## config.mk

```make
export PLATFORM = asap7
export DESIGN_NAME = pe_link_rx_sink
export DESIGN_NICKNAME = d
export VERILOG_FILES = /design/src/rtl/pe_link_pkg.sv /design/src/rtl/pe_link_fifo.sv /design/src/rtl/pe_link_rx_sink.sv
export SDC_FILE = /design/constraint.sdc
export NUM_CORES = 2
export LEC_CHECK = 0
export BUFFER_PORTS_ARGS = -buffer_cell BUFx4_ASAP7_75t_R
export CORE_UTILIZATION = 50
export CORNER = TC
export CTS_BUF_LIST = BUFx16f_ASAP7_75t_R
export CTS_CLUSTER_SIZE = 40
export DETAILED_ROUTE_END_ITERATION = 8
export PLACE_DENSITY_LB_ADDON = 0.2
export SLEW_MARGIN = 20
export SYNTH_ARGS = -nofsm -noshare
export SYNTH_HDL_FRONTEND = slang
export SYNTH_SLANG_ARGS = --single-unit
```

## constraint.sdc

```tcl
# times in ps, capacitances in fF
create_clock -name clk -period 886 [get_ports clk]
set_input_delay 132.9 -clock clk [delete_from_list [all_inputs] [get_ports clk]]
set_output_delay 132.9 -clock clk [all_outputs]
set_load 5 [all_outputs]
```

## src/rtl/pe_link_pkg.sv

```systemverilog
// Shared definitions for the overlay mesh link: word layout, field positions
// and a helper that packs a link word from its fields.
package pe_link_pkg;

    localparam int LINK_WIDTH      = 130;
    localparam int DATA_WIDTH      = 128;
    localparam int LINK_VALID_BIT  = 129;
    localparam int LINK_LAST_BIT   = 128;
    localparam int LINK_CREDIT_BIT = 129;

    typedef struct packed {
        logic                  valid;
        logic                  last;
        logic [DATA_WIDTH-1:0] data;
    } link_word_t;

    function automatic logic [LINK_WIDTH-1:0] pack_link_word(
        input logic                  valid,
        input logic                  last,
        input logic [DATA_WIDTH-1:0] data
    );
        link_word_t w;
        w.valid = valid;
        w.last  = last;
        w.data  = data;
        return w;
    endfunction

endpackage

```

## src/rtl/pe_link_fifo.sv

```systemverilog
// Synchronous first-word-fall-through FIFO; head shows the oldest entry.
// A push into a full FIFO is accepted only when a pop frees a slot on the same edge.
module pe_link_fifo
    import pe_link_pkg::*;
#(
    parameter int WIDTH     = DATA_WIDTH + 1,
    parameter int ADDR_BITS = 3,
    parameter int CNT_WIDTH = 4
) (
    input  logic                 clk,
    input  logic                 reset,
    input  logic                 push,
    input  logic [WIDTH-1:0]     push_data,
    input  logic                 pop,
    output logic [WIDTH-1:0]     head,
    output logic                 full,
    output logic                 empty,
    output logic [CNT_WIDTH-1:0] count
);

    localparam int DEPTH = 1 << ADDR_BITS;

    logic [WIDTH-1:0]     mem [DEPTH];
    logic [ADDR_BITS-1:0] wr_ptr;
    logic [ADDR_BITS-1:0] rd_ptr;
    logic                 push_ok;
    logic                 pop_ok;

    assign empty   = (count == '0);
    assign full    = (count == CNT_WIDTH'(DEPTH));
    assign pop_ok  = pop && !empty;
    assign push_ok = push && (!full || pop_ok);
    assign head    = mem[rd_ptr];

    always_ff @(posedge clk) begin
        if (push_ok) begin
            mem[wr_ptr] <= push_data;
        end
    end

    // Pointers wrap naturally at the power-of-two depth.
    always_ff @(posedge clk or posedge reset) begin
        if (reset) begin
            wr_ptr <= '0;
            rd_ptr <= '0;
            count  <= '0;
        end else begin
            if (push_ok) begin
                wr_ptr <= wr_ptr + 1'b1;
            end
            if (pop_ok) begin
                rd_ptr <= rd_ptr + 1'b1;
            end
            case ({push_ok, pop_ok})
                2'b10:   count <= count + 1'b1;
                2'b01:   count <= count - 1'b1;
                default: count <= count;
            endcase
        end
    end

endmodule

```

## src/rtl/pe_link_rx_sink.sv

```systemverilog
// Terminating receiver for the mesh link: registers incoming words, buffers
// them in a FIFO for a ready/valid consumer and returns one credit per pop.
module pe_link_rx_sink
    import pe_link_pkg::*;
#(
    parameter int FIFO_ADDR_BITS = 3,
    parameter int CNT_WIDTH      = 4
) (
    input  logic                  clk,
    input  logic                  reset,
    input  logic                  ap_start,
    input  logic [LINK_WIDTH-1:0] in_from_east,
    output logic [LINK_WIDTH-1:0] out_to_east,
    output logic [DATA_WIDTH-1:0] m_data,
    output logic                  m_last,
    output logic                  m_valid,
    input  logic                  m_ready,
    output logic [CNT_WIDTH-1:0]  occupancy,
    output logic                  overflow_err
);

    logic [LINK_WIDTH-1:0] in_reg;
    logic [DATA_WIDTH:0]   fifo_head;
    logic [DATA_WIDTH:0]   held_word;
    logic                  fifo_full;
    logic                  fifo_empty;
    logic                  word_valid;
    logic                  pop;
    logic                  emit;
    logic [CNT_WIDTH-1:0]  credit_pend;

    assign word_valid = in_reg[LINK_VALID_BIT];
    assign m_valid    = !fifo_empty && ap_start;
    assign pop        = m_valid && m_ready;
    assign emit       = ap_start && (credit_pend != '0);

    // When empty the stream keeps showing the last word that left the FIFO.
    assign m_data = fifo_empty ? held_word[DATA_WIDTH-1:0] : fifo_head[DATA_WIDTH-1:0];
    assign m_last = fifo_empty ? held_word[DATA_WIDTH]     : fifo_head[DATA_WIDTH];

    pe_link_fifo #(
        .WIDTH     (DATA_WIDTH + 1),
        .ADDR_BITS (FIFO_ADDR_BITS),
        .CNT_WIDTH (CNT_WIDTH)
    ) u_fifo (
        .clk       (clk),
        .reset     (reset),
        .push      (word_valid),
        .push_data ({in_reg[LINK_LAST_BIT], in_reg[DATA_WIDTH-1:0]}),
        .pop       (pop),
        .head      (fifo_head),
        .full      (fifo_full),
        .empty     (fifo_empty),
        .count     (occupancy)
    );

    always_ff @(posedge clk or posedge reset) begin
        if (reset) begin
            in_reg       <= '0;
            held_word    <= '0;
            overflow_err <= 1'b0;
        end else begin
            in_reg <= in_from_east;
            if (pop) begin
                held_word <= fifo_head;
            end
            if (word_valid && fifo_full && !pop) begin
                overflow_err <= 1'b1;
            end
        end
    end

    // A pop and a credit emission in the same cycle cancel out in the counter.
    always_ff @(posedge clk or posedge reset) begin
        if (reset) begin
            credit_pend <= '0;
            out_to_east <= '0;
        end else begin
            case ({pop, emit})
                2'b10:   credit_pend <= credit_pend + 1'b1;
                2'b01:   credit_pend <= credit_pend - 1'b1;
                default: credit_pend <= credit_pend;
            endcase
            out_to_east                  <= '0;
            out_to_east[LINK_CREDIT_BIT] <= emit;
        end
    end

endmodule

```

## asap7_excerpts/config.mk

```make
# Excerpt of asap7/config.mk
# A value set with ?= is a default, which the design's own settings replace.
export DONT_USE_CELLS          = *x1p*_ASAP7* *xp*_ASAP7*
export DONT_USE_CELLS          += SDF* ICG*
export MIN_ROUTING_LAYER       ?= M2
export MIN_CLK_ROUTING_LAYER   ?= M4
export MAX_ROUTING_LAYER       ?= M7
```

## asap7_excerpts/tech.lef

```lef
# Excerpt of asap7/lef/asap7_tech_1x_201209.lef
LAYER M1
  TYPE ROUTING ;
  DIRECTION VERTICAL ;
  PITCH 0.036 ;
  WIDTH 0.018 ;
END M1
LAYER M2
  TYPE ROUTING ;
  DIRECTION HORIZONTAL ;
  WIDTH 0.018 ;
  PITCH 0.045 0.036 ;
END M2
LAYER M3
  TYPE ROUTING ;
  DIRECTION VERTICAL ;
  PITCH 0.036 ;
  WIDTH 0.018 ;
END M3
LAYER M4
  TYPE ROUTING ;
  DIRECTION HORIZONTAL ;
  PITCH 0.048 ;
  WIDTH 0.024 ;
END M4
LAYER M5
  TYPE ROUTING ;
  DIRECTION VERTICAL ;
  PITCH 0.048 ;
  WIDTH 0.024 ;
END M5
LAYER M6
  TYPE ROUTING ;
  DIRECTION HORIZONTAL ;
  PITCH 0.064 ;
  WIDTH 0.032 ;
END M6
LAYER M7
  TYPE ROUTING ;
  DIRECTION VERTICAL ;
  PITCH 0.064 ;
  WIDTH 0.032 ;
  TYPE ROUTING ;
  DIRECTION VERTICAL ;
END M7
# Excerpt of asap7/lef/asap7sc7p5t_28_R_1x_220121a.lef
SITE asap7sc7p5t
  CLASS CORE ;
  SIZE 0.054 BY 0.270 ;
END asap7sc7p5t
```

## asap7_excerpts/setRC.tcl

```tcl
# Excerpt of asap7/setRC.tcl
# Resistance in kohm and capacitance in fF, per um of wire. Final timing uses extracted values instead.
set_layer_rc -layer M2 -resistance 4.62311E-02 -capacitance 1.84542E-01
set_layer_rc -layer M3 -resistance 3.63251E-02 -capacitance 1.53955E-01
set_layer_rc -layer M4 -resistance 2.03083E-02 -capacitance 1.89434E-01
set_layer_rc -layer M5 -resistance 1.93005E-02 -capacitance 1.71593E-01
set_layer_rc -layer M6 -resistance 1.18619E-02 -capacitance 1.76146E-01
set_layer_rc -layer M7 -resistance 1.25311E-02 -capacitance 1.47030E-01
set_wire_rc -signal -resistance 3.23151E-02 -capacitance 1.73323E-01
set_wire_rc -clock -resistance 5.13971E-02 -capacitance 1.44549E-01
```

## asap7_excerpts/cells.lib

```liberty
/* An excerpt, not the whole library; the values are those that the flow read. Cells: for some kinds
   of gate, the type with the most total area after synthesis. It also covers part of the worst
   setup path after synthesis. Delay tables are given for some arcs of that path, cut to the rows
   and columns near its slews and loads. Further tables are examples, with their first few index
   points only. Units and nominal conditions, the same in each file, are given once. Other cells,
   attributes and tables are omitted. */
/* asap7/lib/NLDM/asap7sc7p5t_AO_RVT_TT_nldm_211120.lib.gz */
library (asap7sc7p5t_AO_RVT_TT_nldm_211120) {
  delay_model : table_lookup;
  capacitive_load_unit (1,ff);
  leakage_power_unit : "1pW";
  time_unit : "1ps";
  voltage_unit : "1V";
  nom_temperature : 25;
  nom_voltage : 0.7;
  operating_conditions (PVT_0P7V_25C) {
    process : 1;
    temperature : 25;
    voltage : 0.7;
  }
  power_lut_template (power_template_7x7_x1) {
    variable_1 : input_transition_time;
    variable_2 : total_output_net_capacitance;
  }
  cell (AOI21x1_ASAP7_75t_R) {
    area : 0.11664;
    leakage_power () {
      value : 126.959;
    }
    pin (Y) {
      direction : output;
      function : "(!A1 * !B) + (!A2 * !B)";
      max_capacitance : 23.04;
      internal_power () {
        related_pin : "B";
        when : "(!A1 * !A2)";
        rise_power (power_template_7x7_x1) {
          index_1 ("5, 10, 20");
          index_2 ("0.36, 0.72");
          values ( \
            "0.253657, 0.257604", \
            "0.247912, 0.252821", \
            "0.24765, 0.247589" \
          );
        }
      }
    }
    pin (A1) {
      direction : input;
      capacitance : 1.11252;
      rise_capacitance : 1.09883;
      fall_capacitance : 1.11252;
    }
    pin (A2) {
      direction : input;
      capacitance : 0.963289;
      rise_capacitance : 0.963289;
      fall_capacitance : 0.962465;
    }
    pin (B) {
      direction : input;
      capacitance : 1.13437;
      rise_capacitance : 1.13437;
      fall_capacitance : 1.1324;
    }
  }
}
/* asap7/lib/NLDM/asap7sc7p5t_INVBUF_RVT_TT_nldm_220122.lib.gz */
library (asap7sc7p5t_INVBUF_RVT_TT_nldm_211120) {
  lu_table_template (delay_template_7x7_x1) {
    variable_1 : input_net_transition;
    variable_2 : total_output_net_capacitance;
  }
  cell (BUFx2_ASAP7_75t_R) {
    area : 0.0729;
    pin (Y) {
      direction : output;
      function : "A";
      max_capacitance : 92.16;
      timing () {
        related_pin : "A";
        timing_sense : positive_unate;
        timing_type : combinational;
        cell_rise (delay_template_7x7_x1) {
          index_1 ("5, 10, 20, 40, 80");
          index_2 ("2.88, 5.76, 11.52");
          values ( \
            "20.4947, 26.5415, 38.1179", \
            "22.2233, 28.3809, 39.8884", \
            "25.515, 31.5351, 43.0399", \
            "31.04, 37.1229, 48.6769", \
            "38.488, 44.615, 56.2311" \
          );
        }
      }
    }
    pin (A) {
      direction : input;
      capacitance : 0.534279;
      rise_capacitance : 0.534279;
      fall_capacitance : 0.53423;
    }
  }
}
/* asap7/lib/NLDM/asap7sc7p5t_OA_RVT_TT_nldm_211120.lib.gz */
library (asap7sc7p5t_OA_RVT_TT_nldm_211120) {
  lu_table_template (delay_template_7x7_x1) {
    variable_1 : input_net_transition;
    variable_2 : total_output_net_capacitance;
  }
  cell (OA31x2_ASAP7_75t_R) {
    area : 0.2187;
    leakage_power () {
      value : 191.122;
    }
    pin (Y) {
      direction : output;
      function : "(A1 * B1) + (A2 * B1) + (A3 * B1)";
      max_capacitance : 92.16;
      timing () {
        related_pin : "A1";
        timing_sense : positive_unate;
        timing_type : combinational;
        cell_rise (delay_template_7x7_x1) {
          index_1 ("20, 40, 80");
          index_2 ("2.88, 5.76");
          values ( \
            "36.2225, 42.9794", \
            "42.7384, 49.4317", \
            "52.9174, 59.7729" \
          );
        }
      }
    }
    pin (A1) {
      direction : input;
      capacitance : 0.881756;
      rise_capacitance : 0.865563;
      fall_capacitance : 0.881756;
    }
    pin (A2) {
      direction : input;
      capacitance : 0.886317;
      rise_capacitance : 0.871746;
      fall_capacitance : 0.886317;
    }
    pin (A3) {
      direction : input;
      capacitance : 1.06364;
      rise_capacitance : 1.06364;
      fall_capacitance : 1.06217;
    }
    pin (B1) {
      direction : input;
      capacitance : 0.5018;
      rise_capacitance : 0.5018;
      fall_capacitance : 0.494049;
    }
  }
}
/* asap7/lib/NLDM/asap7sc7p5t_SEQ_RVT_TT_nldm_220123.lib */
library (asap7sc7p5t_SEQ_RVT_TT_nldm_220123) {
  lu_table_template (delay_template_7x7) {
    variable_1 : input_net_transition;
    variable_2 : total_output_net_capacitance;
  }
  power_lut_template (passive_power_template_7x1) {
    variable_1 : input_transition_time;
  }
  cell (DFFASRHQNx1_ASAP7_75t_R) {
    area : 0.37908;
    pin (QN) {
      direction : output;
      function : "IQN";
      max_capacitance : 46.08;
      timing () {
        related_pin : "CLK";
        timing_sense : non_unate;
        timing_type : rising_edge;
        cell_rise (delay_template_7x7) {
          index_1 ("5, 10");
          index_2 ("2.88, 5.76");
          values ( \
            "65.0016, 79.1087", \
            "66.7304, 80.8384" \
          );
        }
      }
    }
    pin (CLK) {
      direction : input;
      capacitance : 0.462899;
      rise_capacitance : 0.462899;
      fall_capacitance : 0.461096;
    }
    pin (D) {
      direction : input;
      capacitance : 0.561679;
      rise_capacitance : 0.561679;
      fall_capacitance : 0.558755;
    }
    pin (RESETN) {
      direction : input;
      capacitance : 0.73979;
      rise_capacitance : 0.73979;
      fall_capacitance : 0.737324;
    }
    pin (SETN) {
      direction : input;
      capacitance : 1.07945;
      rise_capacitance : 1.07724;
      fall_capacitance : 1.07945;
    }
    ff (IQN,IQNN) {
      clear : "!SETN";
      clocked_on : "CLK";
      next_state : "!D";
      preset : "!RESETN";
    }
  }
  cell (DFFHQNx1_ASAP7_75t_R) {
    area : 0.2916;
    leakage_power () {
      value : 229.737;
    }
    pin (QN) {
      direction : output;
      function : "IQN";
      max_capacitance : 46.08;
    }
    pin (CLK) {
      direction : input;
      capacitance : 0.474736;
      rise_capacitance : 0.474467;
      fall_capacitance : 0.474736;
      internal_power () {
        when : "(!D * !QN)";
        fall_power (passive_power_template_7x1) {
          index_1 ("5, 10");
          values ( \
            "0.573837, 0.570405" \
          );
        }
      }
    }
    pin (D) {
      direction : input;
      capacitance : 0.558822;
      rise_capacitance : 0.558822;
      fall_capacitance : 0.555706;
    }
    ff (IQN,IQNN) {
      clocked_on : "CLK";
      next_state : "!D";
    }
  }
}
/* asap7/lib/NLDM/asap7sc7p5t_SIMPLE_RVT_TT_nldm_211120.lib.gz */
library (asap7sc7p5t_SIMPLE_RVT_TT_nldm_211120) {
  lu_table_template (delay_template_7x7_x1) {
    variable_1 : input_net_transition;
    variable_2 : total_output_net_capacitance;
  }
  cell (AND4x1_ASAP7_75t_R) {
    area : 0.10206;
    pin (Y) {
      direction : output;
      function : "(A * B * C * D)";
      max_capacitance : 46.08;
      timing () {
        related_pin : "B";
        timing_sense : positive_unate;
        timing_type : combinational;
        cell_rise (delay_template_7x7_x1) {
          index_1 ("40, 80, 160");
          index_2 ("0.72, 1.44");
          values ( \
            "35.6354, 39.8292", \
            "42.0412, 46.3338", \
            "51.1618, 55.6198" \
          );
        }
      }
    }
    pin (A) {
      direction : input;
      capacitance : 0.59462;
      rise_capacitance : 0.593463;
      fall_capacitance : 0.59462;
    }
    pin (B) {
      direction : input;
      capacitance : 0.552521;
      rise_capacitance : 0.552521;
      fall_capacitance : 0.541169;
    }
    pin (C) {
      direction : input;
      capacitance : 0.549304;
      rise_capacitance : 0.549304;
      fall_capacitance : 0.53609;
    }
    pin (D) {
      direction : input;
      capacitance : 0.567779;
      rise_capacitance : 0.567779;
      fall_capacitance : 0.554802;
    }
  }
  cell (NAND2x1_ASAP7_75t_R) {
    area : 0.08748;
    leakage_power () {
      value : 91.2355;
    }
    pin (Y) {
      direction : output;
      function : "(!A) + (!B)";
      max_capacitance : 46.08;
    }
    pin (A) {
      direction : input;
      capacitance : 0.990183;
      rise_capacitance : 0.990183;
      fall_capacitance : 0.953971;
    }
    pin (B) {
      direction : input;
      capacitance : 0.990331;
      rise_capacitance : 0.988843;
      fall_capacitance : 0.990331;
    }
  }
}
```

Cells and area after synthesis, for the excerpt's cell types
{"cell": "DFFHQNx1", "count": 1032, "area_um2": 300.931}
{"cell": "DFFASRHQNx1", "count": 275, "area_um2": 104.247}
{"cell": "AOI21x1", "count": 774, "area_um2": 90.279}
{"cell": "NAND2x1", "count": 780, "area_um2": 68.234}
{"cell": "OA31x2", "count": 258, "area_um2": 56.425}
{"cell": "BUFx2", "count": 606, "area_um2": 44.177}
{"cell": "AND4x1", "count": 2, "area_um2": 0.204}
{"cell": "other types (29)", "count": 2835, "area_um2": 240.045}
{"cell": "all cells", "count": 6562, "area_um2": 904.543}

Cell delays on the worst setup path before layout
Ideal clock, no wire load.
{"block": "synth_launch", "kind": "flip-flop to output port", "launch_clock_arrival_ps": 0.0}
{"cell": "DFFASRHQNx1", "arc": "CLK->QN", "edge_in_out": "rise->rise", "input_transition_ps": 0.0, "load_fF": 4.56, "arc_delay_ps": 71.5}
{"cell": "AND4x1", "arc": "B->Y", "edge_in_out": "rise->rise", "input_transition_ps": 53.3, "load_fF": 0.63, "arc_delay_ps": 37.2}
{"cell": "BUFx3", "arc": "A->Y", "edge_in_out": "rise->rise", "input_transition_ps": 14.7, "load_fF": 5.19, "arc_delay_ps": 24.4}
{"cell": "BUFx2", "arc": "A->Y", "edge_in_out": "rise->rise", "input_transition_ps": 19.4, "load_fF": 9.43, "arc_delay_ps": 38.7}
{"cell": "BUFx2", "arc": "A->Y", "edge_in_out": "rise->rise", "input_transition_ps": 44.8, "load_fF": 8.66, "arc_delay_ps": 43.8}
{"cell": "OA31x2", "arc": "A1->Y", "edge_in_out": "rise->rise", "input_transition_ps": 41.9, "load_fF": 5.00, "arc_delay_ps": 48.1}
{"block": "synth_capture", "t_arrival_ps": 263.8, "required_ps": 753.1, "slack_ps": 489.3}

==> flow_summary.json <==
{
  "synthArstFlopShare": 0.210,
  "numClockSinks": 1307,
  "clk_pin_slew_ps": 17,
  "drtAntennaViolNets": 0,
  "max_freq_mhz": 1420,
  "drtIter0Drc": 1038,
  "drt-pass1-iter-count": 4,
  "utilization": 0.526,
  "slew_headroom": 0.0590,
  "synth_fa_ha_area_frac": 0.000451,
  "grt_pass1_wl_um": 29900,
  "synth_xor_area_frac": 0.00160,
  "drive_gt1_frac": 0.232,
  "maxCapViolCount": 0,
  "setup_viol": 0,
  "viasPerCell": 8.10,
  "cp_max_fo": 95,
  "netlist_area_um2": 905,
  "ctsHtreeMaxLevel": 3,
  "cts_tree": "built",
  "vias": 57300,
  "diodes": 0,
  "dieWidth_um": 44.5,
  "finClkSkew_ps": 10.3,
  "cp-end-kind": "output pin",
  "min_from": "in_from_east[122]",
  "core.rowCount": 157,
  "dr_wl_m3_um": 10200,
  "p_leak_nw": 766,
  "grt_start_max_net_pins": 152,
  "netlist.top_cell.by_area": "DFFHQNx1",
  "ys_seq_area_frac": 0.448,
  "startpoint": "u_fifo.rd_ptr[1]",
  "gr-total-overflow": 0,
  "io_buffers": 269,
  "required_ps": 753,
  "path_class": "reg -> out",
  "ys_ff_latch": 1307,
  "nNetsFinal": 6760,
  "rsz0062_at_grt": "false",
  "hold_violations": 0,
  "synth_top_area_share": 0.333,
  "dieArea_mm2": 0.00198,
  "first_global_vias": 51200,
  "r2r-start": "u_fifo.count[2]",
  "root_buffer": "BUFx16f",
  "synth_compound_area_frac": 0.278,
  "ios": 399,
  "synth.avg_cell_area_um2": 0.138,
  "cts_buffers": 74,
  "place.gp.congestion": 0.539,
  "yosysMostFrequentCell": "DFFHQNx1",
  "outcome": "finished clean",
  "yosys-top-cells-area": "DFFHQNx1 33%, DFFASRHQNx1 12%, AOI21x1 10%",
  "synth_simple_gate_area_frac": 0.179,
  "worst_pin_slew_ps": 301,
  "clk_path_buf_depth": 3,
  "slew_violations": 0,
  "peakVddDrop_mv": 4.56,
  "synthTopCellsByCount": "1032 x DFFHQNx1, 780 x NAND2x1, 774 x AOI21x1",
  "cts_hold_buf": 0,
  "drc_errors": 0,
  "fillerInstances": 9059,
  "arrival_ps": 571,
  "die_h_um": 44.5,
  "track_usage": 0.118,
  "wl_m2_um": 7870,
  "m4_length_um": 1550,
  "postCtsResizedCells": 0,
  "cts_setup_buffers": 0,
  "syn_inst": 6562,
  "dp_hpwl_um": 11200,
  "period_needed_ps": 704,
  "drt_wl_total_um": 20100,
  "yosysUniqueCellTypes": 36,
  "startpoint_type": "register",
  "synth_comb_area_leader": "compound AO/OA/AOI/OAI gates",
  "coreArea_mm2": 0.00180,
  "area_delta_synth_final_pct": 4.72,
  "start_util": 0.502,
  "powerDensity_mw_per_mm2": 10000,
  "fin_setup_tns_ps": 0,
  "yosysWarnings": 1,
  "largest_register_ffs": 1032,
  "wl_per_cell_um": 2.84,
  "hold_class": "in -> reg",
  "timing.final.crit_share": 0.795,
  "clock_latency_ps": 96,
  "synth_top_flop_cell": "DFFHQNx1"
}
==> cells by family after synthesis <==
group                    count (synthesis)
XOR/XNOR                                 9
adder cells (fa/ha/maj)                  2
buffers and inverters                 1311
flip-flops                            1307
other                                    2
AND/OR/NAND/NOR                       1844
AO/OA/AOI/OAI                         2087
==> layer usage <==
layer / global-route usage / share of wire / vias to the layer above
M1: - / - / 21300
M6: 0 / 0 / 0
M5: 0.0193 / 0.024 / 2
M4: 0.0195 / 0.077 / 446
M2: 0.284 / 0.39 / 32700
M7: 0 / 0 / -
M3: 0.252 / 0.51 / 2783
==> final cells by class <==
cell class | count | area [um^2] | share of cell area
multi-input cells | 3942 | 415 | 0.438
flip-flops and latches | 1307 | 405 | 0.428
repair buffers | 362 | 45.1 | 0.0476
clock buffers | 79 | 25.3 | 0.0268
inverters | 533 | 23.4 | 0.0247
tie cells | 404 | 17.7 | 0.0187
well taps | 393 | 11.5 | 0.0121
clock inverters | 56 | 4.23 | 0.00446
==> path summary, 6_finish.rpt <==
path	slack, ps	to	cells after the start
worst max-delay path	182	m_data[83]	6
worst min-delay path	43	in_reg[122]	1
worst max register to register	374	u_fifo.mem[3][117]	6
worst min register to register	52	u_fifo.mem[4][89]	1
max in group asynchronous	651	in_reg[14]	3
min in group asynchronous	57	in_reg[64]	2
==> layout by cell type (no fill, tap or decap), types with 2 or more instances in the layout <==
cell         netlist  routed
TIELOx1            1     129
NAND2x2            2       2
INVx2              0      18
OA221x2            2       2
INVx6              0       3
AND3x1           521     521
AOI21x1          774     774
NAND2x1          780     780
NOR2x1           265     265
BUFx6f            26      26
OA21x2           262     262
OAI21x1            4       4
INVx5              0       5
AND5x1             2       2
AOI211x1           2       2
BUFx24             0      14
OA31x2           258     258
BUFx16f            0      84
AND4x1             2       2
AND2x2           264     264
BUFx12f            0       3
BUFx10             0      12
DFFASRHQNx1      275     275
OR2x2              3       3
AO21x1           517     517
BUFx4              0     269
NAND3x1            2       2
INVx8              0       4
INVx1            533     545
BUFx3            133      33
FAx1               2       2
DFFHQNx1        1032    1032
OA211x2          264     264
XNOR2x2            7       7
XOR2x2             2       2
TIEHIx1            1     275
INVx3              0      12
==> worst max-delay path: stages, from the launching register on <==
cell and delay, ps:
DFFASRHQNx1 81, AND2x2 76, BUFx6f 62, OA211x2 94, AO21x1 30, OA31x2 27
BUFx4 32
==> power by group <==
group | internal [mW] | total, mW | switching [mW]
clock | 0.637 | 1.28 | 0.646
combinational | 2.10 | 4.58 | 2.47
sequential | 3.07 | 3.62 | 0.550
total | 5.81 | 9.48 | 3.67
==> stage by stage <==
step	instances	cell area, um^2	power [mW]	setup slack, ps	hold WS (ps)
after floorplan	6964	922	7.38	381	51.5
after global placement	6921	910	8.17	317	52.6
after detailed placement	6921	910	8.22	308	53.0
after CTS	7056	940	9.47	192	25.4
after global routing	7076	947	9.79	162	32.7
final	7076	947	9.48	182	42.8
No activity file was read; power rests on OpenSTA's default activity.
